--- config.mk ---
export PLATFORM = asap7
export DESIGN_NAME = output_scoreboard
export DESIGN_NICKNAME = d
export VERILOG_FILES = /design/src/rtl/dnn_pkg.sv /design/src/rtl/output_scoreboard_window_history.sv /design/src/rtl/output_scoreboard.sv
export SDC_FILE = /design/constraint.sdc
export NUM_CORES = 1
export LEC_CHECK = 0
export BUFFER_PORTS_ARGS = -buffer_cell BUFx4_ASAP7_75t_R
export CORE_MARGIN = 2
export CORE_UTILIZATION = 60
export CORNER = BC
export CTS_CLUSTER_SIZE = 8
export DETAILED_ROUTE_END_ITERATION = 10
export MAX_ROUTING_LAYER = M5
export PLACE_DENSITY = 0.82
export RECOVER_POWER = 100
export SLEW_MARGIN = 20
export SYNTH_ARGS = -nofsm -noshare
export SYNTH_HDL_FRONTEND = slang
export SYNTH_SLANG_ARGS = --single-unit
--- constraint.sdc ---
# times in ps, capacitances in fF
create_clock -name clk -period 410 [get_ports clk]
set_input_delay 20.5 -clock clk [delete_from_list [all_inputs] [get_ports clk]]
set_output_delay 20.5 -clock clk [all_outputs]
set_load 1 [all_outputs]
--- src/rtl/dnn_pkg.sv ---
// Shared constants and helpers for the DNN output-side monitoring blocks.
package dnn_pkg;

  localparam int FIRST_OUT_IDX = 2;

  function automatic int cpc_of(input int n0, input int fo0, input int z0);
    return n0 * fo0 / z0 + 2;
  endfunction

  localparam int DEF_CPC    = cpc_of(16, 1, 1);
  localparam int DEF_WINDOW = 100;
  localparam int DEF_IDX_W  = $clog2(DEF_CPC);
  localparam int DEF_WCNT_W = $clog2(DEF_WINDOW + 1);

endpackage

--- src/rtl/output_scoreboard_window_history.sv ---
// WINDOW-deep history of case results with a running population count.
module window_history
  import dnn_pkg::*;
#(
  parameter int WINDOW = DEF_WINDOW
) (
  input  logic                           clk,
  input  logic                           reset,
  input  logic                           clr,
  input  logic                           shift_en,
  input  logic                           bit_in,
  output logic [$clog2(WINDOW+1)-1:0]    count
);

  localparam int CW = $clog2(WINDOW + 1);

  logic [WINDOW-1:0] hist_q, hist_d;
  logic [CW-1:0]     count_q, count_d;

  // next-state: the count tracks the shift so it never needs a full popcount
  always_comb begin
    hist_d  = hist_q;
    count_d = count_q;
    if (clr) begin
      hist_d  = '0;
      count_d = '0;
    end else if (shift_en) begin
      hist_d  = {hist_q[WINDOW-2:0], bit_in};
      count_d = count_q + CW'(bit_in) - CW'(hist_q[WINDOW-1]);
    end else begin
      hist_d  = hist_q;
      count_d = count_q;
    end
  end

  // history and count registers
  always_ff @(posedge clk or posedge reset) begin
    if (reset) begin
      hist_q  <= '0;
      count_q <= '0;
    end else begin
      hist_q  <= hist_d;
      count_q <= count_d;
    end
  end

  assign count = count_q;

endmodule

--- src/rtl/output_scoreboard.sv ---
// Per-case classification check of the output-layer stream with running
// case/error counters and a recent-accuracy window.
module output_scoreboard
  import dnn_pkg::*;
#(
  parameter int CPC       = DEF_CPC,
  parameter int OUT_W     = 1,
  parameter int WINDOW    = DEF_WINDOW,
  parameter int CNT_W     = 32,
  parameter int MAX_CASES = 100000
) (
  input  logic                          clk,
  input  logic                          reset,
  input  logic                          clr,
  input  logic [$clog2(CPC)-1:0]        cycle_index,
  input  logic [OUT_W-1:0]              a_out,
  input  logic [OUT_W-1:0]              y_out,
  output logic                          case_valid,
  output logic                          case_correct,
  output logic [CNT_W-1:0]              total_cases,
  output logic [CNT_W-1:0]              total_errors,
  output logic [$clog2(WINDOW+1)-1:0]   recent_correct,
  output logic                          done
);

  localparam int IDX_W = $clog2(CPC);
  localparam logic [IDX_W-1:0] FIRST_IDX = IDX_W'(FIRST_OUT_IDX);
  localparam logic [IDX_W-1:0] LAST_IDX  = IDX_W'(CPC - 1);
  localparam logic [CNT_W-1:0] MAX_CNT   = CNT_W'(MAX_CASES);
  localparam logic [CNT_W-1:0] CNT_ONES  = {CNT_W{1'b1}};
  localparam logic [CNT_W-1:0] CNT_ONE   = {{(CNT_W-1){1'b0}}, 1'b1};

  function automatic logic [CNT_W-1:0] sat_inc(input logic [CNT_W-1:0] v, input logic en);
    return (en && (v != CNT_ONES)) ? v + CNT_ONE : v;
  endfunction

  logic mismatch_s, sample_s, close_s, final_err_s, publish_s;
  logic err_acc_q, err_acc_d, armed_q, armed_d;
  logic case_valid_q, case_valid_d, case_correct_q, case_correct_d, done_q, done_d;
  logic [CNT_W-1:0] total_cases_q, total_cases_d, total_errors_q, total_errors_d;

  // sample accumulation, case close and counter updates
  always_comb begin
    mismatch_s     = |(a_out ^ y_out);
    sample_s       = (cycle_index >= FIRST_IDX);
    close_s        = sample_s && (cycle_index == LAST_IDX) && armed_q;
    final_err_s    = err_acc_q | mismatch_s;
    publish_s      = close_s && !done_q && !clr;
    err_acc_d      = err_acc_q;
    armed_d        = armed_q;
    case_valid_d   = 1'b0;
    case_correct_d = case_correct_q;
    total_cases_d  = total_cases_q;
    total_errors_d = total_errors_q;
    done_d         = done_q;
    if (clr) begin
      err_acc_d      = 1'b0;
      armed_d        = 1'b0;
      case_correct_d = 1'b0;
      total_cases_d  = '0;
      total_errors_d = '0;
      done_d         = 1'b0;
    end else if (!sample_s) begin
      // index 0/1: either the normal gap or an aborted block; drop any partial case
      err_acc_d = 1'b0;
      armed_d   = 1'b0;
    end else if (close_s) begin
      err_acc_d = 1'b0;
      armed_d   = 1'b0;
      if (publish_s) begin
        case_valid_d   = 1'b1;
        case_correct_d = ~final_err_s;
        total_cases_d  = sat_inc(total_cases_q, 1'b1);
        total_errors_d = sat_inc(total_errors_q, final_err_s);
        done_d         = (total_cases_d == MAX_CNT);
      end else begin
        case_valid_d = 1'b0;
      end
    end else begin
      err_acc_d = final_err_s;
      armed_d   = armed_q | (cycle_index == FIRST_IDX);
    end
  end

  // state and output registers
  always_ff @(posedge clk or posedge reset) begin
    if (reset) begin
      err_acc_q      <= 1'b0;
      armed_q        <= 1'b0;
      case_valid_q   <= 1'b0;
      case_correct_q <= 1'b0;
      total_cases_q  <= '0;
      total_errors_q <= '0;
      done_q         <= 1'b0;
    end else begin
      err_acc_q      <= err_acc_d;
      armed_q        <= armed_d;
      case_valid_q   <= case_valid_d;
      case_correct_q <= case_correct_d;
      total_cases_q  <= total_cases_d;
      total_errors_q <= total_errors_d;
      done_q         <= done_d;
    end
  end

  window_history #(.WINDOW(WINDOW)) u_hist (
    .clk      (clk),
    .reset    (reset),
    .clr      (clr),
    .shift_en (publish_s),
    .bit_in   (~final_err_s),
    .count    (recent_correct)
  );

  assign case_valid   = case_valid_q;
  assign case_correct = case_correct_q;
  assign total_cases  = total_cases_q;
  assign total_errors = total_errors_q;
  assign done         = done_q;

endmodule

--- asap7_excerpts/config.mk ---
# Excerpt of asap7/config.mk
# The design's config.mk overrides what is set with ?=.
export DONT_USE_CELLS          = *x1p*_ASAP7* *xp*_ASAP7*
export DONT_USE_CELLS          += SDF* ICG*
export PLACE_DENSITY ?= 0.60
export MIN_ROUTING_LAYER       ?= M2
export MIN_CLK_ROUTING_LAYER   ?= M4
export MAX_ROUTING_LAYER       ?= M7
--- asap7_excerpts/tech.lef ---
# Excerpt of asap7/lef/asap7_tech_1x_201209.lef
LAYER M1
  TYPE ROUTING ;
  DIRECTION VERTICAL ;
  PITCH 0.036 ;
  WIDTH 0.018 ;
END M1
LAYER M2
  TYPE ROUTING ;
  DIRECTION HORIZONTAL ;
  WIDTH 0.018 ;
  PITCH 0.045 0.036 ;
END M2
LAYER M3
  TYPE ROUTING ;
  DIRECTION VERTICAL ;
  PITCH 0.036 ;
  WIDTH 0.018 ;
END M3
LAYER M4
  TYPE ROUTING ;
  DIRECTION HORIZONTAL ;
  PITCH 0.048 ;
  WIDTH 0.024 ;
END M4
LAYER M5
  TYPE ROUTING ;
  DIRECTION VERTICAL ;
  PITCH 0.048 ;
  WIDTH 0.024 ;
END M5
LAYER M6
  TYPE ROUTING ;
  DIRECTION HORIZONTAL ;
  PITCH 0.064 ;
  WIDTH 0.032 ;
END M6
LAYER M7
  TYPE ROUTING ;
  DIRECTION VERTICAL ;
  PITCH 0.064 ;
  WIDTH 0.032 ;
  TYPE ROUTING ;
  DIRECTION VERTICAL ;
END M7
# Excerpt of asap7/lef/asap7sc7p5t_28_R_1x_220121a.lef
SITE asap7sc7p5t
  CLASS CORE ;
  SIZE 0.054 BY 0.270 ;
END asap7sc7p5t
--- asap7_excerpts/setRC.tcl ---
# Excerpt of asap7/setRC.tcl
# kohm/um and fF/um, for estimates until the routed wires are extracted.
set_layer_rc -layer M2 -resistance 4.62311E-02 -capacitance 1.84542E-01
set_layer_rc -layer M3 -resistance 3.63251E-02 -capacitance 1.53955E-01
set_layer_rc -layer M4 -resistance 2.03083E-02 -capacitance 1.89434E-01
set_layer_rc -layer M5 -resistance 1.93005E-02 -capacitance 1.71593E-01
set_layer_rc -layer M6 -resistance 1.18619E-02 -capacitance 1.76146E-01
set_layer_rc -layer M7 -resistance 1.25311E-02 -capacitance 1.47030E-01
set_wire_rc -signal -resistance 3.23151E-02 -capacitance 1.73323E-01
set_wire_rc -clock -resistance 5.13971E-02 -capacitance 1.44549E-01
--- asap7_excerpts/cells.lib ---
/* An excerpt, not the whole library; the values are those that the flow read. It holds, for a
   selection of cell families, the type with the most total area after synthesis (run 1). Some cells
   of the worst setup path after layout (run 1) are included. Delay tables are given for some arcs
   of that path, cut to the rows and columns near its slews and loads. Where several tables fit an
   arc's edges, the slowest sets its delay; tables that set no delay on this path are left out. All
   files have the units and conditions of the first. Everything else is left out. */
/* asap7/lib/NLDM/asap7sc7p5t_INVBUF_RVT_FF_nldm_220122.lib.gz */
library (asap7sc7p5t_INVBUF_RVT_FF_nldm_211120) {
  delay_model : table_lookup;
  capacitive_load_unit (1,ff);
  leakage_power_unit : "1pW";
  time_unit : "1ps";
  voltage_unit : "1V";
  input_threshold_pct_fall : 50;
  input_threshold_pct_rise : 50;
  nom_temperature : 0;
  nom_voltage : 0.77;
  output_threshold_pct_fall : 50;
  output_threshold_pct_rise : 50;
  slew_lower_threshold_pct_fall : 10;
  slew_lower_threshold_pct_rise : 10;
  slew_upper_threshold_pct_fall : 90;
  slew_upper_threshold_pct_rise : 90;
  operating_conditions (PVT_0P77V_0C) {
    process : 1;
    temperature : 0;
    voltage : 0.77;
  }
  lu_table_template (delay_template_7x7_x1) {
    variable_1 : input_net_transition;
    variable_2 : total_output_net_capacitance;
  }
  cell (BUFx2_ASAP7_75t_R) {
    area : 0.0729;
    pin (Y) {
      direction : output;
      function : "A";
      timing () {
        related_pin : "A";
        timing_sense : positive_unate;
        timing_type : combinational;
        cell_rise (delay_template_7x7_x1) {
          index_1 ("5, 10");
          index_2 ("1.44, 2.88, 5.76, 11.52, 23.04, 46.08");
          values ( \
            "12.833, 15.1458, 19.2469, 27.0069, 42.2618, 72.6543", \
            "14.375, 16.6819, 20.7855, 28.5441, 43.7948, 74.1835" \
          );
        }
        cell_fall (delay_template_7x7_x1) {
          index_1 ("40, 80, 160");
          index_2 ("46.08, 92.16");
          values ( \
            "76.4239, 129.922", \
            "83.4518, 136.725", \
            "93.3994, 146.873" \
          );
        }
      }
    }
    pin (A) {
      direction : input;
      capacitance : 0.577042;
      rise_capacitance : 0.577042;
      fall_capacitance : 0.576706;
    }
  }
  cell (INVx1_ASAP7_75t_R) {
    area : 0.04374;
    pin (Y) {
      direction : output;
      function : "!A";
      timing () {
        related_pin : "A";
        timing_sense : negative_unate;
        timing_type : combinational;
        cell_fall (delay_template_7x7_x1) {
          index_1 ("80, 160");
          index_2 ("11.52, 23.04");
          values ( \
            "53.035, 80.1167", \
            "69.4384, 104.651" \
          );
        }
      }
    }
    pin (A) {
      direction : input;
      capacitance : 0.683716;
      rise_capacitance : 0.683678;
      fall_capacitance : 0.683716;
    }
  }
}
/* asap7/lib/NLDM/asap7sc7p5t_OA_RVT_FF_nldm_211120.lib.gz */
library (asap7sc7p5t_OA_RVT_FF_nldm_211120) {
  lu_table_template (delay_template_7x7_x1) {
    variable_1 : input_net_transition;
    variable_2 : total_output_net_capacitance;
  }
  cell (OA211x2_ASAP7_75t_R) {
    area : 0.11664;
    leakage_power () {
      value : 109.87;
    }
    pin (Y) {
      direction : output;
      function : "(A1 * B * C) + (A2 * B * C)";
      timing () {
        related_pin : "C";
        timing_sense : positive_unate;
        timing_type : combinational;
        when : "(A1 * A2 * B)";
        cell_fall (delay_template_7x7_x1) {
          index_1 ("80, 160, 320");
          index_2 ("1.44, 2.88, 5.76");
          values ( \
            "51.105, 54.2167, 59.0118", \
            "68.6112, 72.0345, 77.2663", \
            "94.7547, 98.6063, 104.514" \
          );
        }
      }
    }
    pin (A1) {
      direction : input;
      capacitance : 0.541166;
      rise_capacitance : 0.536639;
      fall_capacitance : 0.541166;
    }
    pin (A2) {
      direction : input;
      capacitance : 0.570419;
      rise_capacitance : 0.570067;
      fall_capacitance : 0.570419;
    }
    pin (B) {
      direction : input;
      capacitance : 0.437017;
      rise_capacitance : 0.437017;
      fall_capacitance : 0.430291;
    }
    pin (C) {
      direction : input;
      capacitance : 0.447261;
      rise_capacitance : 0.447261;
      fall_capacitance : 0.439142;
    }
  }
}
/* asap7/lib/NLDM/asap7sc7p5t_SIMPLE_RVT_FF_nldm_211120.lib.gz */
library (asap7sc7p5t_SIMPLE_RVT_FF_nldm_250407) {
  cell (NAND2x1_ASAP7_75t_R) {
    area : 0.08748;
    cell_leakage_power : 73.0228;
    leakage_power () {
      value : 73.0228;
    }
    pin (Y) {
      direction : output;
      function : "(!A) + (!B)";
    }
    pin (A) {
      direction : input;
      capacitance : 1.07898;
      rise_capacitance : 1.07898;
      fall_capacitance : 1.04531;
    }
    pin (B) {
      direction : input;
      capacitance : 1.08055;
      rise_capacitance : 1.07894;
      fall_capacitance : 1.08055;
    }
  }
}
/* asap7/lib/NLDM/asap7sc7p5t_SEQ_RVT_FF_nldm_220123.lib */
library (asap7sc7p5t_SEQ_RVT_FF_nldm_220123) {
  cell (DFFASRHQNx1_ASAP7_75t_R) {
    area : 0.37908;
    leakage_power () {
      value : 190.671;
    }
    pin (QN) {
      direction : output;
      function : "IQN";
    }
    pin (CLK) {
      direction : input;
      capacitance : 0.503152;
      rise_capacitance : 0.503152;
      fall_capacitance : 0.502958;
    }
    pin (D) {
      direction : input;
      capacitance : 0.623429;
      rise_capacitance : 0.623429;
      fall_capacitance : 0.620511;
    }
    pin (RESETN) {
      direction : input;
      capacitance : 0.802909;
      rise_capacitance : 0.802909;
      fall_capacitance : 0.800303;
    }
    pin (SETN) {
      direction : input;
      capacitance : 1.16446;
      rise_capacitance : 1.16211;
      fall_capacitance : 1.16446;
    }
    ff (IQN,IQNN) {
      clear : "!SETN";
      clocked_on : "CLK";
      next_state : "!D";
      preset : "!RESETN";
    }
  }
}
# [Use of the excerpt's cells after synthesis (run 1)]
[synth_cells_by_type] cell="DFFASRHQNx1" count=175 area_um2=66.339
[synth_cells_by_type] cell="OA211x2" count=113 area_um2=13.180
[synth_cells_by_type] cell="NAND2x1" count=119 area_um2=10.410
[synth_cells_by_type] cell="INVx1" count=192 area_um2=8.398
[synth_cells_by_type] cell="BUFx2" count=56 area_um2=4.082
[synth_cells_by_type] cell="other types (30)" count=324 area_um2=34.613
[synth_cells_by_type] cell="all cells" count=979 area_um2=137.023

# [Slew, load and delay along the final worst setup path (run 1)]
# Loads are pin plus wire capacitance. Wire resistance can move a delay away from a plain table lookup.
[layout_path_start] path_type="input to register" input_arrival_ps=20.5
[layout_arcs] cell="BUFx2" arc="A->Y" edge_in_out="rise->rise" input_wire_delay_ps=0.1 in_slew_ps=0.2 load_fF=0.63 cell_delay_ps=10.0 t_out_ps=30.6
[layout_arcs] cell="BUFx2" arc="A->Y" edge_in_out="rise->rise" input_wire_delay_ps=0.0 in_slew_ps=5.2 load_fF=33.74 cell_delay_ps=47.3 t_out_ps=77.9
[layout_arcs] cell="INVx1" arc="A->Y" edge_in_out="rise->fall" input_wire_delay_ps=15.7 in_slew_ps=122.9 load_fF=17.54 cell_delay_ps=76.4 t_out_ps=170.1
[layout_arcs] cell="BUFx2" arc="A->Y" edge_in_out="fall->fall" input_wire_delay_ps=1.8 in_slew_ps=115.6 load_fF=94.92 cell_delay_ps=101.1 t_out_ps=273.0
[layout_arcs] cell="OA211x2" arc="C->Y" edge_in_out="fall->fall" input_wire_delay_ps=78.4 in_slew_ps=355.9 load_fF=0.75 cell_delay_ps=98.7 t_out_ps=450.1
[layout_capture] arrival_time_ps=450.2 required_time_ps=460.6 setup_slack_ps=10.4

==> results by group, run 1 <==
Floorplanning
  – DIE AREA: between 300 and 400 sq um
  – I/O pins: 84
  – Die height: between 15 and 20 microns
  – Core footprint: around 220 sq um
  – Row count: 55
  – Die Wd: approximately 19 microns
  – Starting density of the core: 0.6147

CTS
  – Root Buffer: BUFx4
  – Post CTS Setup Buffer Count: 0
  – CTS tree: built
  – CTS clock-pin slew for the worst setup and hold paths: around 14 ps
  – # H-tree levels: 4
  – CTS max path bufs: 2
  – Count of clock tree sinks: around 180
  – Clock latency on the worst-skew pair: approximately 64 ps
  – CTS buffer count: 17

Placed design
  – Buffers on Ports: 83
  – Placer Congestion: about 0.63
  – Placed cell count: approximately 1300
  – Placed Area: 152.8 sq um
  – Detail Placement HPWL: between 1.5 and 2 mm

STA
  – Slew @ Worst Pin: 396.5 ps
  – Slew Viols, Final: approximately 140
  – Tcrit/Tclk final: 0.9746
  – Relative slew slack: -0.2392
  – Clock Skew: ~5.5 ps
  – Max Fclk: 2.503 GHz
  – Final setup fails: 0
  – Final hold violation count: 0
  – Setup TNS: 0 ps
  – Final hold slack: between 3 and 4 ps
  – RSZ-0062 raised after global routing: no
  – Fin crit period: between 300 and 400 ps

Finish
  – Area delta synth->final: 16.63%
  – # diodes: 0
  – Post-route insts no fill: 1336
  – Layout cell share with drive strength beyond 1: 0.2732
  – Final instance area: approximately 160 sq um
  – Nets: ~1200

Global routing
  – Number of global-route vias before repair: about 8600
  – Gr usage total: 0.1132
  – Largest net degree at the start of global routing: 138
  – Gr ovfl total: 0
  – First-pass GRT wire length: ~4.3 mm

Route
  – 1st-iter DRT viols: roughly 390
  – Wirelength per Cell: just under 2 microns
  – Pre-antenna DRT Iters: 4
  – Routed vias: ~9500
  – Final wirelength: about 2.6 mm
  – Drt drc: 0
  – Post-route ant nets: 0
  – Vias per inst: between 7 and 8

Run status
  – Failing checks: max-capacitance violations, max-slew violations
  – Status: finished, violations left

Pwr
  – Leak pwr: around 0.083 uW
  – Power Dens Cells: just over 6000 nW/um^2
  – Max rail drop VDD: roughly 3.1 mV
  – Pwr Total: slightly below 1000 uW

Synth
  – Post-Syn Area: ~140 sq um
  – Seq/Total Area, Yosys: 0.4841
  – Syn Inst Count: slightly below 1000
  – Syn_area_per_cell: around 0.14 sq um
  – Synth Register Bits: 175
  – Synth unique cells: 35
  – Yosys warning count: 1

Setup path
  – RR Startpoint: total_errors[0]
  – WP data arrival: roughly 450 ps
  – Crit path max fanout: roughly 140
  – CP Data Required Time: 461 ps
  – CP Capture Type: flop
  – Worst setup SP type: primary input
  – CP Class: in2reg
  – CP startpoint: clr

Hold path
  – Hold Path Class: in2reg
  – Hold wc startpoint: cycle_index[3]

Job
  – Max Cap Viol: 1
-- what timing repair did --
item | 4_1_cts | 5_1_grt
setup endpoints to repair | 0 | 0
hold endpoints to repair | 11 | 71
hold buffers | 4 | 3
resized for setup | 0 | 0
-- metal layers --
| layer | global-route usage | vias up | part of all wire | wire [microns] |
|---|---|---|---|---|
| M6 | - | 0 | 0 | 0 |
| M2 | 0.2053 | 5226 | 0.36 | 930 |
| M4 | 0.03026 | 76 | 0.12 | 309 |
| M3 | 0.1713 | 617 | 0.50 | 1309 |
| M1 | - | 3561 | - | - |
| M7 | - | - | 0 | 0 |
| M5 | 0.01840 | 0 | 0.023 | 61 |
-- registers in the layout, indices dropped and copies added, names as in the netlist --
signal	cells
armed_q	1
case_valid	1
done	1
err_acc_q	1
total_cases	32
total_errors	32
u_hist.count	7
u_hist.hist_q	100
-- cell families (layout without fill, tap and decap cells) --
family / count (synthesis) / count (layout) / share of synthesized area
xor gates and xnor gates: 23 / 23 / 0.02692
other: 1 / 175 / 0.0003192
DFF: 175 / 175 / 0.4841
AOI/OAI and AO/OA: 222 / 222 / 0.1844
buffers and inverters: 252 / 325 / 0.09534
and+or+nand+nor: 305 / 305 / 0.2074
adders and majority gates: 1 / 1 / 0.001490
-- area by class of cell --
class	instances	area [sq um]
timing repair buffer	101	9.842
clock buffer	18	3.543
tap	110	3.208
inverter	192	8.398
tie	175	7.655
multi-input combinational	551	57.55
sequential	175	66.34
clock inverter	14	3.281
fill	1079	63.12
-- placed cells by master (no fill, tap or decap), drive strengths merged --
master	netlist	layout
OR4	30	30
OA211	113	113
AND3	19	19
OA21	26	26
OAI22	2	2
AND4	13	13
AND5	5	5
AOI21	12	12
CKINVDC	0	8
AO33	1	1
AO22	1	1
OR3	44	44
OAI21	22	22
AND2	26	26
AO32	4	4
DFFASRHQN	175	175
AOI211	5	5
OR2	9	9
OR5	13	13
XNOR2	23	23
FA	1	1
AOI221	1	1
AO21	30	30
TIEHI	1	175
NOR2	20	20
NAND2	119	119
BUF	60	119
NAND3	1	1
OA22	1	1
AO221	4	4
INV	192	198
NOR3	6	6
-- per-stage QoR --
step | worst slack [ps] | util
2_1_floorplan | 59.92 | -
3_3_place_gp | 52.17 | 0.6855
3_5_place_dp | 48.34 | 0.6855
4_1_cts | 43.31 | 0.7175
5_1_grt | 23.40 | 0.7169
6_report | 10.41 | 0.7169
-- worst max-delay path, stage by stage --
cell	delay (ps)
BUFx2	10
BUFx2	47
INVx1	76
BUFx2	101
OA211x2	99
-- cell usage after synthesis --
library cell | count | area [sq um]
INVx1 | 192 | 8.398
DFFASRHQNx1 | 175 | 66.34
NAND2x1 | 119 | 10.41
OA211x2 | 113 | 13.18
BUFx2 | 56 | 4.082
OR3x1 | 41 | 3.587
AO21x1 | 30 | 2.624
OR4x1 | 29 | 2.960
AND2x2 | 26 | 2.274
OA21x2 | 26 | 2.654
XNOR2x2 | 23 | 3.689
OAI21x1 | 22 | 2.566
NOR2x1 | 20 | 1.750
AND3x1 | 19 | 1.662
AND4x1 | 13 | 1.327
AOI21x1 | 12 | 1.400
OR5x1 | 12 | 1.400
OR2x2 | 9 | 0.7873
NOR3x1 | 6 | 0.9623
AND5x1 | 5 | 0.5832
AOI211x1 | 5 | 0.8748
AO221x1 | 4 | 0.5832
AO32x1 | 4 | 0.4666
BUFx6f | 4 | 0.5832
OR3x2 | 3 | 0.3062
OAI22x1 | 2 | 0.2916
AO22x1 | 1 | 0.1312
AO33x2 | 1 | 0.1458
AOI221x1 | 1 | 0.2041
FAx1 | 1 | 0.2041
NAND3x1 | 1 | 0.1604
OA22x2 | 1 | 0.1458
OR4x2 | 1 | 0.1166
OR5x2 | 1 | 0.1312
TIEHIx1 | 1 | 0.04374
-- worst paths after layout --
check,cells past startpoint,endpoint,slack (ps)
worst max-delay path,5,u_hist.hist_q[4],10
worst min-delay path,5,armed_q,3
worst max register to register,7,total_errors[7],34
worst min register to register,1,total_errors[18],42
max in group asynchronous,7,u_hist.hist_q[85],183
min in group asynchronous,5,u_hist.hist_q[18],8
-- report_power, final --
group          leakage (uW)  internal [uW]  switching [uW]
logic                0.0606           12.4            46.9
clock network       0.00475            274             291
registers            0.0174            348            1.01
(Power assumes the default switching activity.)
==> inputs of run 2 (changes only) <==
--- a/config.mk
+++ b/config.mk
@@ -5,13 +5,14 @@
 export SDC_FILE = /design/constraint.sdc
 export NUM_CORES = 1
 export LEC_CHECK = 0
+export ABC_AREA = 0
 export BUFFER_PORTS_ARGS = -buffer_cell BUFx4_ASAP7_75t_R
+export CAP_MARGIN = 25
 export CORE_MARGIN = 2
 export CORE_UTILIZATION = 60
 export CORNER = BC
 export CTS_CLUSTER_SIZE = 8
 export DETAILED_ROUTE_END_ITERATION = 10
-export MAX_ROUTING_LAYER = M5
 export PLACE_DENSITY = 0.82
 export RECOVER_POWER = 100
 export SLEW_MARGIN = 20
==> run 2 against run 1 <==
Effect of this change:
- the flow still finishes with violations (max-capacitance violations, max-slew violations)
- count of clock-buffer cells in the layout decreased by 1
- highest routed layer unchanged
- critical path depth increased by 2
- setup slack improved by 25 ps
- design area about the same
- worst hold slack improved by 0.65 ps
- non-clock buffer count unchanged
- clock power decreased by 2%
- clock skew decreased by 0.41 ps
- final cell count unchanged
- power decreased by 1.1%
==> results by group, run 2 (synthesized netlist as in run 1, its figures left out) <==
STA
  – RSZ-0062 raised after global routing: no
  – Max Fclk: 2.668 GHz
  – Final hold violation count: 0
  – Final setup fails: 0
  – Setup ws final: about 35 ps
  – Slew @ Worst Pin: ~330 ps
  – Setup TNS: 0 ps
  – Relative slew slack: -0.03591
  – Clock Skew: ~5.0 ps
  – Fin crit period: between 300 and 400 ps
  – Final hold slack: a little over 4 ps
  – Slew Viols, Final: 74
  – Tcrit/Tclk final: 0.9141

Route
  – 1st-iter DRT viols: just over 400
  – Wirelength per Cell: 1.956 microns
  – Drt drc: 0
  – Vias per inst: between 7 and 8
  – Post-route ant nets: 0
  – Final wirelength: about 2.6 mm
  – Pre-antenna DRT Iters: 4
  – Routed vias: around 9600

CTS
  – Count of clock tree sinks: between 150 and 200
  – CTS tree: built
  – Post CTS Setup Buffer Count: 0
  – # H-tree levels: 4
  – CTS buffer count: 17
  – Root Buffer: BUFx4
  – CTS max path bufs: 2
  – Clock latency on the worst-skew pair: around 64 ps
  – CTS clock-pin slew for the worst setup and hold paths: around 16 ps

Floorplanning
  – Starting density of the core: 0.6147
  – I/O pins: 84
  – DIE AREA: approximately 370 sq um
  – Die Wd: about 19 microns
  – Core footprint: 222.9 sq um
  – Die height: between 15 and 20 microns
  – Row count: 55

Finish
  – Area delta synth->final: 16.55%
  – Number of flip-flops in the largest register: 100
  – Nets: roughly 1200
  – Final instance area: between 150 and 200 sq um
  – Layout cell share with drive strength beyond 1: 0.2732
  – Reg with most FFs: u_hist.hist_q
  – Commonest non-fill, non-tap cell in the layout: INVx1
  – # diodes: 0
  – Most frequent cells in the layout: INVx1, DFFASRHQNx1, TIEHIx1

Pwr
  – Clock power share: 0.576
  – Leak pwr: 0.08262 uW
  – Reg power frac: 0.363
  – Internal: slightly above 600 uW
  – Switching part of the total: 0.3523
  – Logic pwr share: 0.061
  – Max rail drop VDD: ~4.0 mV
  – Power Dens Cells: 6024 nW/um^2
  – Switch Pwr: 338.9 uW

Global routing
  – Largest net degree at the start of global routing: roughly 140
  – GR Util M3: 0.1697
  – First-pass GRT wire length: 4.247 mm
  – Gr ovfl total: 0
  – Gr usage total: 0.08619
  – M2 Use GR: 0.2066
  – M4 Usage GRT: 0.02749
  – Most Used Layer, Global Route: M2
  – Number of global-route vias before repair: about 8500

Setup path
  – Crit path max fanout: 17
  – Worst path max stage delay: ~63 ps
  – CP max stage cell: OR5x1
  – CP Data Required Time: about 460 ps
  – CP Capture Type: flop
  – CP top delay family: simple AND/OR/NAND/NOR gates
  – Worst path cell trace: OR4x1, OR5x1, OR4x1, OR5x1, OAI21x1, OA21x2, AO32x1
  – CP Class: reg2reg
  – WP data arrival: about 420 ps
  – Worst setup SP type: flop
  – Buf+Inv Stages, Crit Path: 0

Job
  – Max Cap Viol: 1

Placed design
  – Detail Placement HPWL: about 1.8 mm
  – Placed Area: 153.5 sq um
  – Placer Congestion: roughly 0.56
  – Setup WS pre-CTS: 48.74 ps
  – Buffers on Ports: 83

Run status
  – Status: finished, violations left
  – Failing checks: max-capacitance violations, max-slew violations

Hold path
  – Hold Path Class: in2reg
run 2: cell types whose count changed in the layout (fill, tap and decap cells not counted), sizes merged:
cell  change
BUF       -1
INV       +1
run 2: worst register-to-register path: cells and delay by family (launching register included):
kind	cells	stage delay [ps]
AOI/OAI and AO/OA	3	110
and+or+nand+nor	4	190
DFF	1	59
run 2: through the flow:
| step | power (uW) | util | std cells |
|---|---|---|---|
| floorplan | 406.8 | - | 1153 |
| global placement | 414.7 | 0.6855 | 1295 |
| detailed placement | 417.4 | 0.6884 | 1297 |
| CTS | 967.1 | 0.7208 | 1336 |
| global route | 987.7 | 0.7164 | 1336 |
| finish | 961.9 | 0.7164 | 1336 |
run 2: metal layers:
layer	up-vias	wire length [microns]	share of wire
M1	3561	-	-
M2	5313	927	0.35
M3	628	1305	0.50
M4	66	309	0.12
M5	0	70	0.027
M6	0	0	0
M7	-	0	0
run 2: final timing paths:
| kind | from | endpoint | slack (ps) | depth (start not counted) |
|---|---|---|---|---|
| max reg2reg | total_errors[0] | total_errors[7] | 35 | 7 |
| min in group asynchronous | reset | total_cases[31] | 14 | 6 |
| min | cycle_index[3] | armed_q | 4 | 5 |
| min reg2reg | total_errors[18] | total_errors[18] | 43 | 1 |
| max in group asynchronous | reset | u_hist.hist_q[17] | 178 | 8 |
| max | total_errors[0] | total_errors[7] | 35 | 7 |
run 2: layout make-up:
class                           count  area [sq um]
Inverter                          192         8.398
Tap cell                          110         3.208
Clock inverter                     15         3.339
Tie cell                          175         7.655
Timing Repair Buffer              101         9.842
Fill cell                        1115         63.23
Multi-Input combinational cell    551         57.55
Clock buffer                       17         3.368
Sequential cell                   175         66.34
run 2: timing repair:
item,in CTS,in global routing
endpoints found under the hold margin,95,0
resized for setup,0,0
hold buffers,7,0
run 2: power by group through the flow:
stage          logic (uW)  clock network, uW  registers [uW]
2_1_floorplan        48.7                  0             358
3_3_place_gp         56.6                  0             358
3_5_place_dp         59.2                  0             358
4_1_cts              60.7                557             349
5_1_grt              62.9                576             349
6_report             59.0                554             349
==> inputs of run 3 (changes only) <==
--- a/config.mk
+++ b/config.mk
@@ -9,11 +9,11 @@
 export BUFFER_PORTS_ARGS = -buffer_cell BUFx4_ASAP7_75t_R
 export CAP_MARGIN = 25
 export CORE_MARGIN = 2
-export CORE_UTILIZATION = 60
+export CORE_UTILIZATION = 30
 export CORNER = BC
 export CTS_CLUSTER_SIZE = 8
 export DETAILED_ROUTE_END_ITERATION = 10
-export PLACE_DENSITY = 0.82
+export PLACE_DENSITY = 0.48
 export RECOVER_POWER = 100
 export SLEW_MARGIN = 20
 export SYNTH_ARGS = -nofsm -noshare
==> run 3 against run 2 <==
Effect of this change:
- critical endpoint unchanged
- largest cell class unchanged
- highest routed layer unchanged
- combinational power fell by 1%
- fmax increased by 1.8%
- design area rose by 0.98%
- non-clock buffer count is 3 lower
- sequential power about the same
- worst hold slack gained 2.6 ps
- power rose by 20%
- clock skew rose by 0.42 ps
- utilization decreased by 36 points
- the flow now finishes without violations
==> results by group, run 3 (synthesized netlist as in run 1, its figures left out) <==
Floorplanning
  – Die height: 25.37 microns
  – Core footprint: 448.1 sq um
  – Row count: between 70 and 80
  – Die Wd: ~25 microns
  – I/O pins: 84
  – DIE AREA: roughly 640 sq um
  – Starting density of the core: 0.3058

Run status
  – Status: finished clean

Setup path
  – Worst setup SP type: flop
  – Crit path max fanout: 17
  – CP Data Required Time: around 450 ps
  – CP Capture Type: flop
  – Reg2reg setup slack: ~42 ps
  – WP data arrival: about 410 ps
  – CP Class: reg2reg

STA
  – Slew @ Worst Pin: about 280 ps
  – Fin crit period: 368.3 ps
  – RSZ-0062 raised after global routing: no
  – Final setup fails: 0
  – Final hold violation count: 0
  – Tcrit/Tclk final: 0.8984
  – Setup TNS: 0 ps
  – Relative slew slack: 0.1222
  – Setup ws final: approximately 42 ps
  – Clock Skew: between 5 and 6 ps
  – Max Fclk: 2.715 GHz
  – Slew Viols, Final: 0

Route
  – 1st-iter DRT viols: around 260
  – Wirelength per Cell: ~2.1 microns
  – Vias per inst: about 6.8
  – Drt drc: 0
  – Post-route ant nets: 0
  – WL M3: about 1.4 mm
  – Final wirelength: slightly below 3 mm
  – Pre-antenna DRT Iters: 4
  – M2 wire length: roughly 1.2 mm
  – Routed vias: 9444
  – M4 wire length: roughly 220 microns

Global routing
  – Number of global-route vias before repair: 8463
  – Largest net degree at the start of global routing: 114
  – Gr ovfl total: 0
  – First-pass GRT wire length: about 4.6 mm
  – Gr usage total: 0.05452

CTS
  – CTS clock-pin slew for the worst setup and hold paths: about 11 ps
  – # H-tree levels: 4
  – Count of clock tree sinks: roughly 180
  – CTS max path bufs: 2
  – CTS buffer count: 17
  – Root Buffer: BUFx8
  – Clock latency on the worst-skew pair: between 60 and 70 ps
  – CTS tree: built

Finish
  – Reg with most FFs: u_hist.hist_q
  – Nets: 1221
  – Final instance area: 161.3 sq um
  – Commonest non-fill, non-tap cell in the layout: INVx1
  – Most frequent cells in the layout: INVx1, DFFASRHQNx1, TIEHIx1
  – Sequential cell area: roughly 66 sq um
  – # diodes: 0
  – Multi-input gate area: 57.55 sq um
  – FILL cells: ~2200
  – Area delta synth->final: 17.68%
  – Number of flip-flops in the largest register: 100
  – Layout cell share with drive strength beyond 1: 0.2715

Pwr
  – Power Dens Cells: a little over 7000 nW/um^2
  – Internal: roughly 820 uW
  – Logic pwr share: 0.050
  – Max rail drop VDD: ~4.1 mV
  – Reg power frac: 0.302
  – Switch Pwr: between 300 and 400 uW
  – Clock power share: 0.647
  – Pwr Total: 1158 uW
  – Leak pwr: 0.08475 uW
  – Switching part of the total: 0.2937

Job
  – Max Cap Viol: 0

Hold path
  – Hold Path Class: in2reg

Placed design
  – Buffers on Ports: 83
  – Placed Area: roughly 150 sq um
  – Detail Placement HPWL: roughly 1.9 mm
  – Setup WS pre-CTS: approximately 54 ps
  – Placer Congestion: around 0.53
[run 3: cell types whose count changed in the layout (fill, tap and decap cells not counted), sizes merged]
cell,before,now
INV,199,201
CKINVDC,8,0
BUF,118,121
[run 3: layout make-up]
cell class,instances,area share
clock inverters,9,0.005244
flip-flops and latches,175,0.4114
multi-input cells,551,0.3569
inverters,192,0.05208
clock buffers,23,0.03960
repair buffers,98,0.05913
tie cells,175,0.04747
well taps,156,0.02821
[run 3: what timing repair did]
| action | CTS | global route |
|---|---|---|
| hold buffers | 5 | 0 |
| gates resized for setup | 0 | 0 |
| endpoints found under the hold margin | 33 | 0 |
| setup buffers | 0 | 0 |
| setup endpoints to repair | 0 | 0 |
[run 3: worst paths after layout]
check                            startpoint          endpoint  depth (start not counted)
setup / recovery            total_errors[0]   total_errors[7]                          7
hold / removal               cycle_index[3]           armed_q                          5
setup reg to reg            total_errors[0]   total_errors[7]                          7
hold reg to reg            total_errors[18]  total_errors[18]                          1
max in group asynchronous             reset  total_errors[12]                          5
min in group asynchronous             reset   total_cases[19]                          4
[run 3: power groups by stage]
stage	Clock, uW	Combinational, uW	Sequential, uW
4_1_cts	762	59.9	350
3_5_place_dp	0	58.6	358
2_1_floorplan	0	48.7	358
3_3_place_gp	0	58.5	358
5_1_grt	782	63.4	350
6_report	749	58.2	350
[run 3: worst max-delay path, cell delays in order, from the launching register on]
cell and delay [ps]:
DFFASRHQNx1 57, OR4x1 48, OR5x1 51, OR4x1 44, OR5x1 45, OAI21x1 50, OA21x2 28, AO32x1 19
[run 3: metal layers]
layer	track usage	part of all wire	vias to the layer above
M6	0	0	0
M7	0	0	-
M2	0.1309	0.42	5449
M3	0.1019	0.47	371
M5	0.01735	0.037	0
M4	0.01747	0.073	69
M1	-	-	3555
[run 3: through the flow]
stage            util  std cells  hold WS [ps]
2_1_floorplan       -       1153         39.82
3_3_place_gp   0.3445       1342         39.53
3_5_place_dp   0.3445       1342         39.84
4_1_cts        0.3615       1379         1.281
5_1_grt        0.3599       1379         5.026
6_report       0.3599       1379         6.733
